### src/rtl/ws2812_frame_ctrl.sv
// WS2812 frame sequencer: LOAD, NUM_BITS timed bit windows, then a latch gap.
// Define WS_AUTO_REFRESH_EN to re-load and resend continuously after every latch gap.
module ws2812_frame_ctrl #(
   parameter int NUM_BITS = 120,
   parameter int T_BIT    = 62,
   parameter int T0H      = 20,
   parameter int T1H      = 40,
   parameter int T_LATCH  = 2500
) (
   input  logic clk,
   input  logic reset,
   input  logic start,
   input  logic current_bit,
   output logic load_reg,
   output logic rotate_reg,
   output logic led_dout,
   output logic busy,
   output logic frame_done
);

   localparam int CW = $clog2(T_BIT + 1);
   localparam int BW = $clog2(NUM_BITS + 1);
   localparam int LW = $clog2(T_LATCH + 1);

   localparam logic [CW-1:0] CYC_LAST = CW'(T_BIT - 1);
   localparam logic [CW-1:0] HI0      = CW'(T0H);
   localparam logic [CW-1:0] HI1      = CW'(T1H);
   localparam logic [BW-1:0] BIT_LAST = BW'(NUM_BITS - 1);
   localparam logic [LW-1:0] LAT_LAST = LW'(T_LATCH - 1);

   typedef enum logic [1:0] {
      S_IDLE,
      S_LOAD,
      S_SEND,
      S_LATCH
   } state_t;

   state_t        state_q, state_d;
   logic [CW-1:0] cyc_q, cyc_d;
   logic [BW-1:0] bitc_q, bitc_d;
   logic [LW-1:0] lat_q, lat_d;
   logic          bit_q, bit_d;
   logic          led_q, led_d;
   logic          cur;

   always_ff @(posedge clk) begin
      if (reset) begin
         state_q <= S_IDLE;
         cyc_q   <= '0;
         bitc_q  <= '0;
         lat_q   <= '0;
         bit_q   <= 1'b0;
         led_q   <= 1'b0;
      end else begin
         state_q <= state_d;
         cyc_q   <= cyc_d;
         bitc_q  <= bitc_d;
         lat_q   <= lat_d;
         bit_q   <= bit_d;
         led_q   <= led_d;
      end
   end

   always_comb begin
      state_d    = state_q;
      cyc_d      = cyc_q;
      bitc_d     = bitc_q;
      lat_d      = lat_q;
      bit_d      = bit_q;
      led_d      = 1'b0;
      load_reg   = 1'b0;
      rotate_reg = 1'b0;
      frame_done = 1'b0;
      busy       = (state_q != S_IDLE);
      cur        = bit_q;
      unique case (state_q)
         S_IDLE: begin
            if (start) state_d = S_LOAD;
         end
         S_LOAD: begin
            load_reg = 1'b1;
            bitc_d   = '0;
            cyc_d    = '0;
            state_d  = S_SEND;
         end
         S_SEND: begin
            // First window cycle uses the live MSB; bit_q holds it afterwards
            if (cyc_q == '0) begin
               cur   = current_bit;
               bit_d = current_bit;
            end
            led_d = (cyc_q < (cur ? HI1 : HI0));
            if (cyc_q == CYC_LAST) begin
               rotate_reg = 1'b1;
               cyc_d      = '0;
               if (bitc_q == BIT_LAST) begin
                  lat_d   = '0;
                  state_d = S_LATCH;
               end else begin
                  bitc_d = bitc_q + 1'b1;
               end
            end else begin
               cyc_d = cyc_q + 1'b1;
            end
         end
         S_LATCH: begin
            if (lat_q == LAT_LAST) begin
               frame_done = 1'b1;
               lat_d      = '0;
`ifdef WS_AUTO_REFRESH_EN
               state_d    = S_LOAD;
`else
               state_d    = S_IDLE;
`endif
            end else begin
               lat_d = lat_q + 1'b1;
            end
         end
         default: state_d = S_IDLE;
      endcase
   end

   assign led_dout = led_q;

endmodule
### config.mk
export PLATFORM = ihp-sg13g2
export DESIGN_NAME = ws2812_frame_ctrl
export DESIGN_NICKNAME = d
export VERILOG_FILES = /design/src/rtl/ws2812_frame_ctrl.sv
export SDC_FILE = /design/constraint.sdc
export NUM_CORES = 1
export LEC_CHECK = 0
export ABC_AREA = 0
export BUFFER_PORTS_ARGS = -buffer_cell sg13g2_buf_2
export CAP_MARGIN = 20
export CORE_MARGIN = 35
export CORE_UTILIZATION = 40
export DETAILED_ROUTE_END_ITERATION = 12
export PLACE_DENSITY = 0.68
export SYNTH_ARGS = -nofsm -noshare
export SYNTH_HDL_FRONTEND = slang
export SYNTH_SLANG_ARGS = --single-unit
### constraint.sdc
create_clock -name clk -period 1.25 [get_ports clk]
set_input_delay 0.125 -clock clk [delete_from_list [all_inputs] [get_ports clk]]
set_output_delay 0.125 -clock clk [all_outputs]
set_load 0.005 [all_outputs]
==> results of run 1 <==
sequential cells by signal (all words and copies together) (netlist names):
name and count:
bit_q 1, cyc_q 6, led_dout 1, lat_q 12, state_q 2, bitc_q 7
layout make-up:
type / instances / area share (%)
multi-input combinational: 156 / 42.2
inverter: 9 / 1.31
timing repair buffer: 42 / 8.68
clock buffer: 9 / 3.49
sequential: 29 / 38.2
tie: 29 / 5.62
clock inverter: 3 / 0.436
layout by cell type (no fill, tap or decap):
| cell type | instances |
|---|---|
| dfrbpq_2 | 6 |
| nand4_1 | 9 |
| nand2_1 | 12 |
| nand2b_1 | 13 |
| a22oi_1 | 2 |
| nand3b_1 | 3 |
| nor2b_1 | 6 |
| and4_1 | 2 |
| dfrbpq_1 | 23 |
| nor2b_2 | 1 |
| a21oi_1 | 25 |
| and3_1 | 2 |
| and4_2 | 1 |
| nand3_1 | 12 |
| buf_4 | 9 |
| a21oi_2 | 1 |
| o21ai_1 | 14 |
| and2_1 | 2 |
| or3_1 | 6 |
| or2_1 | 8 |
| inv_1 | 12 |
| nor3_2 | 2 |
| a221oi_1 | 2 |
| mux2_1 | 3 |
| xor2_1 | 4 |
| buf_2 | 11 |
| or4_1 | 1 |
| a21o_1 | 5 |
| buf_1 | 31 |
| nor2_1 | 13 |
| nor3_1 | 5 |
| tiehi | 29 |
| nor4_2 | 2 |
report_power, final:
| group | switching, mW | internal (mW) | total [mW] |
|---|---|---|---|
| logic | 0.0622 | 0.0413 | 0.104 |
| clock network | 0.221 | 0.269 | 0.490 |
| registers | 0.00532 | 1.27 | 1.28 |
| total | 0.288 | 1.58 | 1.87 |
cells by family (layout without fill, tap and decap cells):
| group | count (synthesis) | after routing |
|---|---|---|
| xor+xnor | 4 | 4 |
| flops | 29 | 29 |
| mux | 3 | 3 |
| other cells | 1 | 29 |
| compound gates | 49 | 49 |
| buf+inv | 19 | 63 |
| simple gates | 100 | 100 |
critical path, delay by kind of cell (launching register included):
| kind | cells | cell delay [ns] |
|---|---|---|
| DFF | 1 | 0.21 |
| buffers and inverters | 1 | 0.15 |
| AOI/OAI and AO/OA | 2 | 0.19 |
| and+or+nand+nor | 3 | 0.49 |
final timing paths:
path / slack (ns) / depth (start not counted) / endpoint / start
max: 0.07 / 6 / lat_q[4] / bitc_q[0]
min: 0.06 / 2 / bitc_q[0] / reset
max reg2reg: 0.07 / 6 / lat_q[4] / bitc_q[0]
min reg2reg: 0.31 / 2 / bitc_q[1] / bitc_q[1]
metal layers:
| layer | global-route usage, % | vias to the layer above | share of wire, % |
|---|---|---|---|
| Metal4 | 0 | 4 | 1.7 |
| Metal1 | - | 862 | - |
| Metal3 | 5.01 | 24 | 44 |
| Metal5 | 0 | - | 0.35 |
| Metal2 | 6.66 | 669 | 54 |
repair_timing:
action / CTS / global route
resized for setup: 1 / 10
setup buffers: 0 / 9
setup endpoints to repair: 1 / 11
pin swaps: 0 / 5
through the flow:
| step | util (%) | setup slack, ns | area [µm²] | hold slack, ns |
|---|---|---|---|---|
| floorplan | - | 0.146 | 3340 | 0.280 |
| global placement | 47.5 | 0.0973 | 3490 | 0.286 |
| detailed placement | 47.5 | 0.0464 | 3490 | 0.290 |
| CTS | 49.6 | 0.0261 | 3640 | 0.0494 |
| global route | 51.0 | -0.0140 | 3740 | 0.0592 |
| finish | 51.0 | 0.0741 | 3740 | 0.0571 |
==> reports/results.ini, run 1 <==
[cells_and_area]
seqCellArea_um2 = 1430
drive_gt1_share_pct = 11.9
fillers = 444
antennaDiodeCount = 0
synthToLayoutAreaGrowth_pct = 19.2
finalNetCount = 280
instances_no_fill = 277
multiInputGateArea_um2 = 1580

[floorplanning]
coreArea_um2 = 7340
tap-cell-count = 0
dieArea_um2 = 25100
start_util_pct = 42.7
placementRows = 22
io_pins = 9
die_w_um = 159
die_height_um = 159

[placed_design]
place_congestion = 0.477
dp_hpwl_um = 4010
placed_cells = 256
io_buffers = 8

[synthesis]
synth_commonest_cells = dfrbpq_1 (29), a21oi_1 (26), o21ai_1 (14)
muxShareOfSynthArea_pct = 1.73
synthCells = 205
synth_top_area_share_pct = 45.3
yosys_warnings = 1
yosys.area_share.simple_pct = 30.6
netlist_top_cells_area = dfrbpq_1 (45%), a21oi_1 (7.5%), o21ai_1 (4.0%), nand2b_1 (3.8%), nand3_1 (3.5%)
yosysMostFrequentCell = dfrbpq_1
synth_comb_area_leader = simple AND/OR/NAND/NOR gates
synth-xor-area-share_pct = 1.85
ys_ff_latch = 29
yosysUniqueCellTypes = 30
avgSynthCellArea_um2 = 15.3
ys_seq_area_share_pct = 45.3
synth_area_um2 = 3140
ys.flop_type = dfrbpq_1
yosys.area.top_type = dfrbpq_1
synth-compound-area-share_pct = 15.2

[clocking]
cts_buffers = 9
cts_root_buf = buf_4
clk_pin_slew_ns = 0.04
cts_buffer_depth = 2
htree_num_levels = 3
cts.hold.buffers_added = 0
cts_tree = built
clk_latency_ns = 0.22
clock-sinks = 29

[detailed_routing]
detail_route.wl_per_cell_um = 19.6
dr_wl_metal3_um = 2400
firstDrtPassIters = 5
route.metal4.wl_um = 93
metal2Wirelength_um = 2920
via_per_inst = 5.63
vias = 1559
final_antenna_net_count = 0
drc = 0
drt_wl_total_um = 5430
drtIter0Drc = 69

[power]
leakage_nw = 234
finalPower_mw = 1.87
power.density_nw_per_um2 = 500
vdd_drop_max_v = 0.00432

[global_routing]
globalRoute.totalOverflow = 0
grt.total_usage_pct = 2.88
antenna_found_initial = 0
grt_pass1_wl_um = 8700
grt_max_degree = 9
grt_pass1_vias = 1499

[timing]
tns_ns = 0
fin_crit_sh_pct = 94.1
max_freq_mhz = 850
fin_skew_ns = 0.00732
worstMarginPinSlew_ns = 0.253
slew_headroom_pct = 89.9
setup_viol = 0
drv_slew = 0
finalHoldViolCount = 0
drv_fanout = 0
period_needed_ns = 1.18

[flow_run]
drv_cap = 0

[critical_path]
slowest_delay_ns = 0.21
startpoint_type = register
critPathKind = register to register
critical_path.slowest_cell = dfrbpq_2
critPathRequiredTime_ns = 1.34
cp_max_fo = 8
path_cells = and3_1 -> and4_2 -> a22oi_1 -> buf_2 -> or3_1 -> a21oi_1
cp_data_arrival_time_ns = 1.27
critical_path.endpoint_type = register

[status]
status = finished clean

[hold_path]
hold_class = input pin to register

No activity file was read; power rests on OpenSTA's default activity.
==> inputs of run 2 (changes only) <==
--- a/config.mk
+++ b/config.mk
@@ -5,7 +5,7 @@
 export SDC_FILE = /design/constraint.sdc
 export NUM_CORES = 1
 export LEC_CHECK = 0
-export ABC_AREA = 0
+export ABC_AREA = 1
 export BUFFER_PORTS_ARGS = -buffer_cell sg13g2_buf_2
 export CAP_MARGIN = 20
 export CORE_MARGIN = 35
==> run 2 against run 1 <==
Net effect: non-clock buffer count decreased by 19; sequential share of layout area increased by 2.5 points; synthesized cell count rose by 3.9%; combinational power rose to 5.9 times the previous value; first-iteration DRC count shrank 22%; power increased by 35%; largest power group unchanged.
==> reports/results.ini, run 2 <==
[critical_path]
cp_max_fo = 7  ; -1
ff2ff_path_depth = 8  ; +2
r2r_slack_ns = 0.12  ; +0.05 ns
cp_data_arrival_time_ns = 1.03  ; -0.24 ns
timing.rr.end = lat_q[6]
r2r-start = state_q[1]
critical_path.endpoint_type = output pin
crit_start = state_q[1]
critPathCapture = rotate_reg
critPathRequiredTime_ns = 1.12  ; -0.22 ns
startpoint_type = register
critPathKind = register to output pin

[power]
finalPower_mw = 2.52  ; +35%
leakage_nw = 234  ; -0.19%
vdd_drop_max_v = 0.0117  ; +170%
power.density_nw_per_um2 = 723  ; +45%

[timing]
period_needed_ns = 1.15  ; -0.0211 ns
worstMarginPinSlew_ns = 0.201  ; -0.0527 ns
finalHoldViolCount = 0  ; unchanged
fin_skew_ns = 0.00691  ; -0.000413 ns
tns_ns = 0  ; unchanged
setup_viol = 0  ; unchanged
slew_headroom_pct = 92.0  ; +2.1 points
drv_fanout = 0  ; unchanged
fin_hold_ws_ns = 0.0877  ; +0.0306 ns
rsz0062_at_grt = false
max_freq_mhz = 866  ; +1.8%
fin_crit_sh_pct = 92.4  ; -1.7 points
drv_slew = 0  ; unchanged

[synthesis]
synth_commonest_cells = inv_1 (30), dfrbpq_1 (29), nand2_1 (29)
avgSynthCellArea_um2 = 13.9  ; -9.3%
yosysUniqueCellTypes = 29  ; -3.3%
ys_ff_latch = 29  ; unchanged
ys.flop_type = dfrbpq_1
yosys.area.top_type = dfrbpq_1
netlist_top_cells_area = dfrbpq_1 (48%), a21oi_1 (7.7%), nand2_1 (7.1%), nor2_1 (6.6%), inv_1 (5.5%)
ys_seq_area_share_pct = 48.0  ; +2.7 points
yosys_warnings = 1  ; unchanged
synth_top_area_share_pct = 48.0  ; +2.7 points
yosysMostFrequentCell = inv_1
synth_area_um2 = 2960  ; -5.7%
synthCells = 213  ; +3.9%

[global_routing]
grt_pass1_wl_um = 7620  ; -12%
antenna_found_initial = 0  ; unchanged
grt.total_usage_pct = 2.75  ; -0.13 points
grt_max_degree = 9  ; unchanged
globalRoute.totalOverflow = 0  ; unchanged
grt_pass1_vias = 1402  ; -6.5%

[floorplanning]
placementRows = 22  ; unchanged
tap-cell-count = 0  ; unchanged
dieArea_um2 = 24300  ; -3.2%
start_util_pct = 41.4  ; -1.3 points
die_w_um = 156  ; -1.6%
die_height_um = 156  ; -1.6%
coreArea_um2 = 7150  ; -2.7%
io_pins = 9  ; unchanged

[detailed_routing]
drtIter0Drc = 54  ; -22%
via_per_inst = 5.29  ; -6.0%
vias = 1444  ; -7.4%
detail_route.wl_per_cell_um = 17.1  ; -13%
drt_wl_total_um = 4680  ; -14%
drc = 0  ; unchanged
final_antenna_net_count = 0  ; unchanged
firstDrtPassIters = 4  ; -1

[placed_design]
io_buffers = 8  ; unchanged
dp_hpwl_um = 3610  ; -10%
place_congestion = 0.453  ; -4.9%
placed_cells = 257  ; +0.39%

[cells_and_area]
mostFrequentLayoutCells = inv_1 (33), dfrbpq_1 (29), tiehi (29)
instances_no_fill = 273  ; -1.4%
post-route-util_pct = 48.8  ; -2.2 points
drive_gt1_share_pct = 13.2  ; +1.3 points
largestRegisters = lat_q x12, bitc_q x7, cyc_q x6
finalNetCount = 276  ; -1.4%
regMostFlops = lat_q
largest_reg_flops = 12  ; unchanged
synthToLayoutAreaGrowth_pct = 17.7
final_common_cell = inv_1
antennaDiodeCount = 0  ; unchanged
fillers = 461  ; +3.8%

[clocking]
cts.hold.buffers_added = 0  ; unchanged
htree_num_levels = 3  ; unchanged
cts_tree = built
cts_buffers = 9  ; unchanged
clk_latency_ns = 0.22  ; about the same
cts_buffer_depth = 2  ; unchanged
clock-sinks = 29  ; unchanged
cts_root_buf = buf_4
clk_pin_slew_ns = 0.04  ; about the same

[flow_run]
drv_cap = 0  ; unchanged

[status]
status = finished clean

[hold_path]
hold_class = input pin to register

-- run 2: where the power goes --
part           internal, mW  total (mW)  switching, mW
combinational         0.219       0.614          0.394
clock                 0.270       0.502          0.232
sequential             1.36        1.40         0.0401
total                  1.85        2.52          0.666
-- run 2: per-stage QoR --
stage	area [µm²]	worst slack, ns
2_1_floorplan	3160	0.191
3_3_place_gp	3290	0.0961
3_5_place_dp	3290	0.0349
4_1_cts	3440	0.0283
5_1_grt	3480	0.00251
6_report	3480	0.0952
-- run 2: kinds of logic (layout without fill, tap and decap cells) --
logic type             after synthesis  count (layout)  synth area share (%)
AO/OA/AOI/OAI                       42              42                  13.6
XOR/XNOR                             3               3                  1.47
buffers and inverters               35              67                  6.93
flip-flops                          29              29                  48.0
multiplexers                         1               1                 0.613
other                                1              29                 0.245
AND/OR/NAND/NOR                    102             102                  29.1
-- run 2: worst max-delay path: stages, from the launching register on --
cell and delay (ns):
dfrbpq_1 0.21, inv_1 0.07, nor2_2 0.13, buf_4 0.15, inv_1 0.05, nor2_1 0.09, buf_2 0.11
-- run 2: worst min-delay path by stage --
stage                     cells after the start    endpoint       from
after floorplan                               2   bitc_q[1]  bitc_q[1]
after global placement                        2    lat_q[1]   lat_q[1]
after detailed placement                      2   bitc_q[1]  bitc_q[1]
after CTS                                     2  state_q[0]      reset
after global routing                          2  state_q[0]      reset
final                                         2  state_q[0]      reset
-- run 2: routing by layer --
layer | part of all wire [%] | GRT usage [%] | wire, µm
Metal5 | 0 | 0 | 0
Metal4 | 1.2 | 0 | 56
Metal3 | 45 | 4.47 | 2090
Metal2 | 54 | 6.78 | 2530
-- run 2: repair_timing --
| action | in CTS | in global routing |
|---|---|---|
| endpoints found under the setup margin | 1 | 10 |
| resized for setup | 1 | 3 |
| pin swaps | 0 | 1 |
| setup buffers | 0 | 4 |
-- run 2: area by class of cell --
class | count | area (µm²) | share of cell area [%]
Timing Repair Buffer | 23 | 191 | 5.47
Tie cell | 29 | 210 | 6.04
Clock buffer | 9 | 131 | 3.75
Clock inverter | 3 | 16.3 | 0.469
Sequential cell | 29 | 1420 | 40.8
Multi-Input combinational cell | 148 | 1330 | 38.3
Inverter | 32 | 181 | 5.21
==> inputs of run 3 (changes only) <==
--- a/config.mk
+++ b/config.mk
@@ -5,10 +5,8 @@
 export SDC_FILE = /design/constraint.sdc
 export NUM_CORES = 1
 export LEC_CHECK = 0
-export ABC_AREA = 1
 export BUFFER_PORTS_ARGS = -buffer_cell sg13g2_buf_2
 export CAP_MARGIN = 20
-export CORE_MARGIN = 35
 export CORE_UTILIZATION = 40
 export DETAILED_ROUTE_END_ITERATION = 12
 export PLACE_DENSITY = 0.68
==> run 3 against run 2 <==
Net effect: sequential share of layout area decreased by 2.6 points; register-to-register slack got worse by 0.03 ns; sequential cell count unchanged; sequential power decreased by 9%; maximum frequency decreased by 0.60%; combinational power decreased by 83%; first-iteration DRC count increased by 35%.
==> reports/results.ini, run 3 (synthesis gave the netlist of run 1 again) <==
[cells_and_area]
synthToLayoutAreaGrowth_pct = 19.4
instances_no_fill = 276  ; +1.1%
final_common_cell = tiehi
largest_reg_flops = 12  ; unchanged
regMostFlops = lat_q
antennaDiodeCount = 0  ; unchanged
largestRegisters = lat_q x12, bitc_q x7, cyc_q x6
stdcell_area_um2 = 3750  ; +7.6%
drive_gt1_share_pct = 12.3  ; -0.87 points
mostFrequentLayoutCells = tiehi (29), buf_1 (27), a21oi_1 (26)
finalNetCount = 279  ; +1.1%

[timing]
period_needed_ns = 1.16  ; +0.00701 ns
max_freq_mhz = 861  ; -0.60%
setup_ws_ns = 0.0882  ; -0.00701 ns
drv_slew = 0  ; unchanged
worstMarginPinSlew_ns = 0.234  ; +0.0332 ns
drv_fanout = 0  ; unchanged
fin_skew_ns = 0.00487  ; -0.00204 ns
finalHoldViolCount = 0  ; unchanged
fin_crit_sh_pct = 92.9  ; +0.56 points
setup_viol = 0  ; unchanged
rsz0062_at_grt = true
slew_headroom_pct = 90.7  ; -1.3 points

[detailed_routing]
metal2Wirelength_um = 2850  ; +13%
drt_wl_total_um = 5180  ; +11%
route.metal4.wl_um = 53  ; -5.4%
detail_route.wl_per_cell_um = 18.8  ; +9.6%
dr_wl_metal3_um = 2280  ; +8.8%
vias = 1539  ; +6.6%
via_per_inst = 5.58  ; +5.4%
final_antenna_net_count = 0  ; unchanged
firstDrtPassIters = 5  ; +1
drc = 0  ; unchanged
drtIter0Drc = 73  ; +35%

[critical_path]
timing.rr.end = lat_q[9]
r2r_slack_ns = 0.09  ; -0.03 ns
critPathCapture = lat_q[9]
r2r-start = bitc_q[2]
cp_max_fo = 8  ; +1
crit_start = bitc_q[2]
ff2ff_path_depth = 7  ; -1
critical_path.endpoint_type = register
startpoint_type = register
critPathRequiredTime_ns = 1.35  ; +0.23 ns
cp_data_arrival_time_ns = 1.26  ; +0.23 ns
critPathKind = register to register

[hold_path]
hold_class = input pin to register

[floorplanning]
die_height_um = 124  ; -21%
io_pins = 9  ; unchanged
dieArea_um2 = 15300  ; -37%
coreArea_um2 = 7680  ; +7.5%
tap-cell-count = 0  ; unchanged
placementRows = 23  ; +4.5%
start_util_pct = 40.9  ; -0.54 points
die_w_um = 124  ; -21%

[placed_design]
placed_area_um2 = 3520  ; +6.9%
io_buffers = 8  ; unchanged
placed_cells = 261  ; +1.6%
dp_hpwl_um = 3900  ; +8.1%
place_congestion = 0.467  ; +3.0%
post-place-ws_ns = 0.0224  ; -0.0124 ns

[clocking]
cts_buffers = 9  ; unchanged
clk_latency_ns = 0.22  ; about the same
cts_root_buf = buf_4
clock-sinks = 29  ; unchanged
cts.hold.buffers_added = 0  ; unchanged
cts_tree = built
clk_pin_slew_ns = 0.04  ; about the same
htree_num_levels = 3  ; unchanged
cts_buffer_depth = 2  ; unchanged

[global_routing]
grt.total_usage_pct = 5.04  ; +2.3 points
antenna_found_initial = 0  ; unchanged
grt_max_degree = 9  ; unchanged
grt_pass1_vias = 1575  ; +12%
grt_pass1_wl_um = 8690  ; +14%
globalRoute.totalOverflow = 0  ; unchanged

[flow_run]
drv_cap = 0  ; unchanged

[power]
vdd_drop_max_v = 0.00773  ; -34%
leakage_nw = 252  ; +8.0%
power.density_nw_per_um2 = 502  ; -31%

[status]
status = finished clean

run 3: how the worst min path moves through the flow:
| stage | cells past startpoint | from | end | slack, ns |
|---|---|---|---|---|
| global placement | 2 | bitc_q[1] | bitc_q[1] | 0.30 |
| detailed placement | 2 | bitc_q[1] | bitc_q[1] | 0.31 |
| CTS | 2 | reset | cyc_q[2] | 0.08 |
| global route | 2 | reset | cyc_q[2] | 0.08 |
| finish | 2 | reset | cyc_q[2] | 0.1 |
| floorplan | 0 | led_dout | led_dout | 0.28 |
run 3: routing by layer:
layer   part of all wire [%]  vias up  track usage [%]
Metal2                    55      668             12.8
Metal5                     0        -                0
Metal1                     -      859                -
Metal3                    44       12             7.98
Metal4                   1.0        0                0
run 3: repair_timing:
action	4_1_cts	5_1_grt
setup buffers	0	3
setup endpoints to repair	1	13
resized for setup	1	15
pin swaps	0	5
run 3: cell type report:
| cell class | count | area, µm² |
|---|---|---|
| Fill cell | 485 | 3930 |
| Multi-Input combinational cell | 156 | 1570 |
| Sequential cell | 29 | 1430 |
| Timing Repair Buffer | 41 | 337 |
| Tie cell | 29 | 210 |
| Clock buffer | 9 | 131 |
| Inverter | 9 | 49.0 |
| Clock inverter | 3 | 16.3 |
run 3: worst max-delay path: stages (launching register included):
cell	delay, ns
dfrbpq_1	0.20
and3_1	0.15
and4_2	0.20
a22oi_1	0.09
buf_2	0.14
buf_1	0.09
o21ai_1	0.10
a21oi_1	0.07
run 3: through the flow:
| stage | utilization, % | setup TNS [ns] | power (mW) | hold slack, ns |
|---|---|---|---|---|
| final | 48.8 | 0 | 1.88 | 0.0966 |
| after global routing | 48.8 | -0.00439 | 1.97 | 0.0801 |
| after CTS | 47.8 | 0 | 1.90 | 0.0827 |
| after detailed placement | 45.8 | 0 | 1.39 | 0.307 |
| after global placement | 45.8 | 0 | 1.39 | 0.297 |
| after floorplan | - | 0 | 1.37 | 0.280 |
run 3: power by group:
part	total (mW)	internal [mW]	switching [mW]
clock network	0.499	0.270	0.229
registers	1.27	1.27	0.00409
logic	0.107	0.0435	0.0630
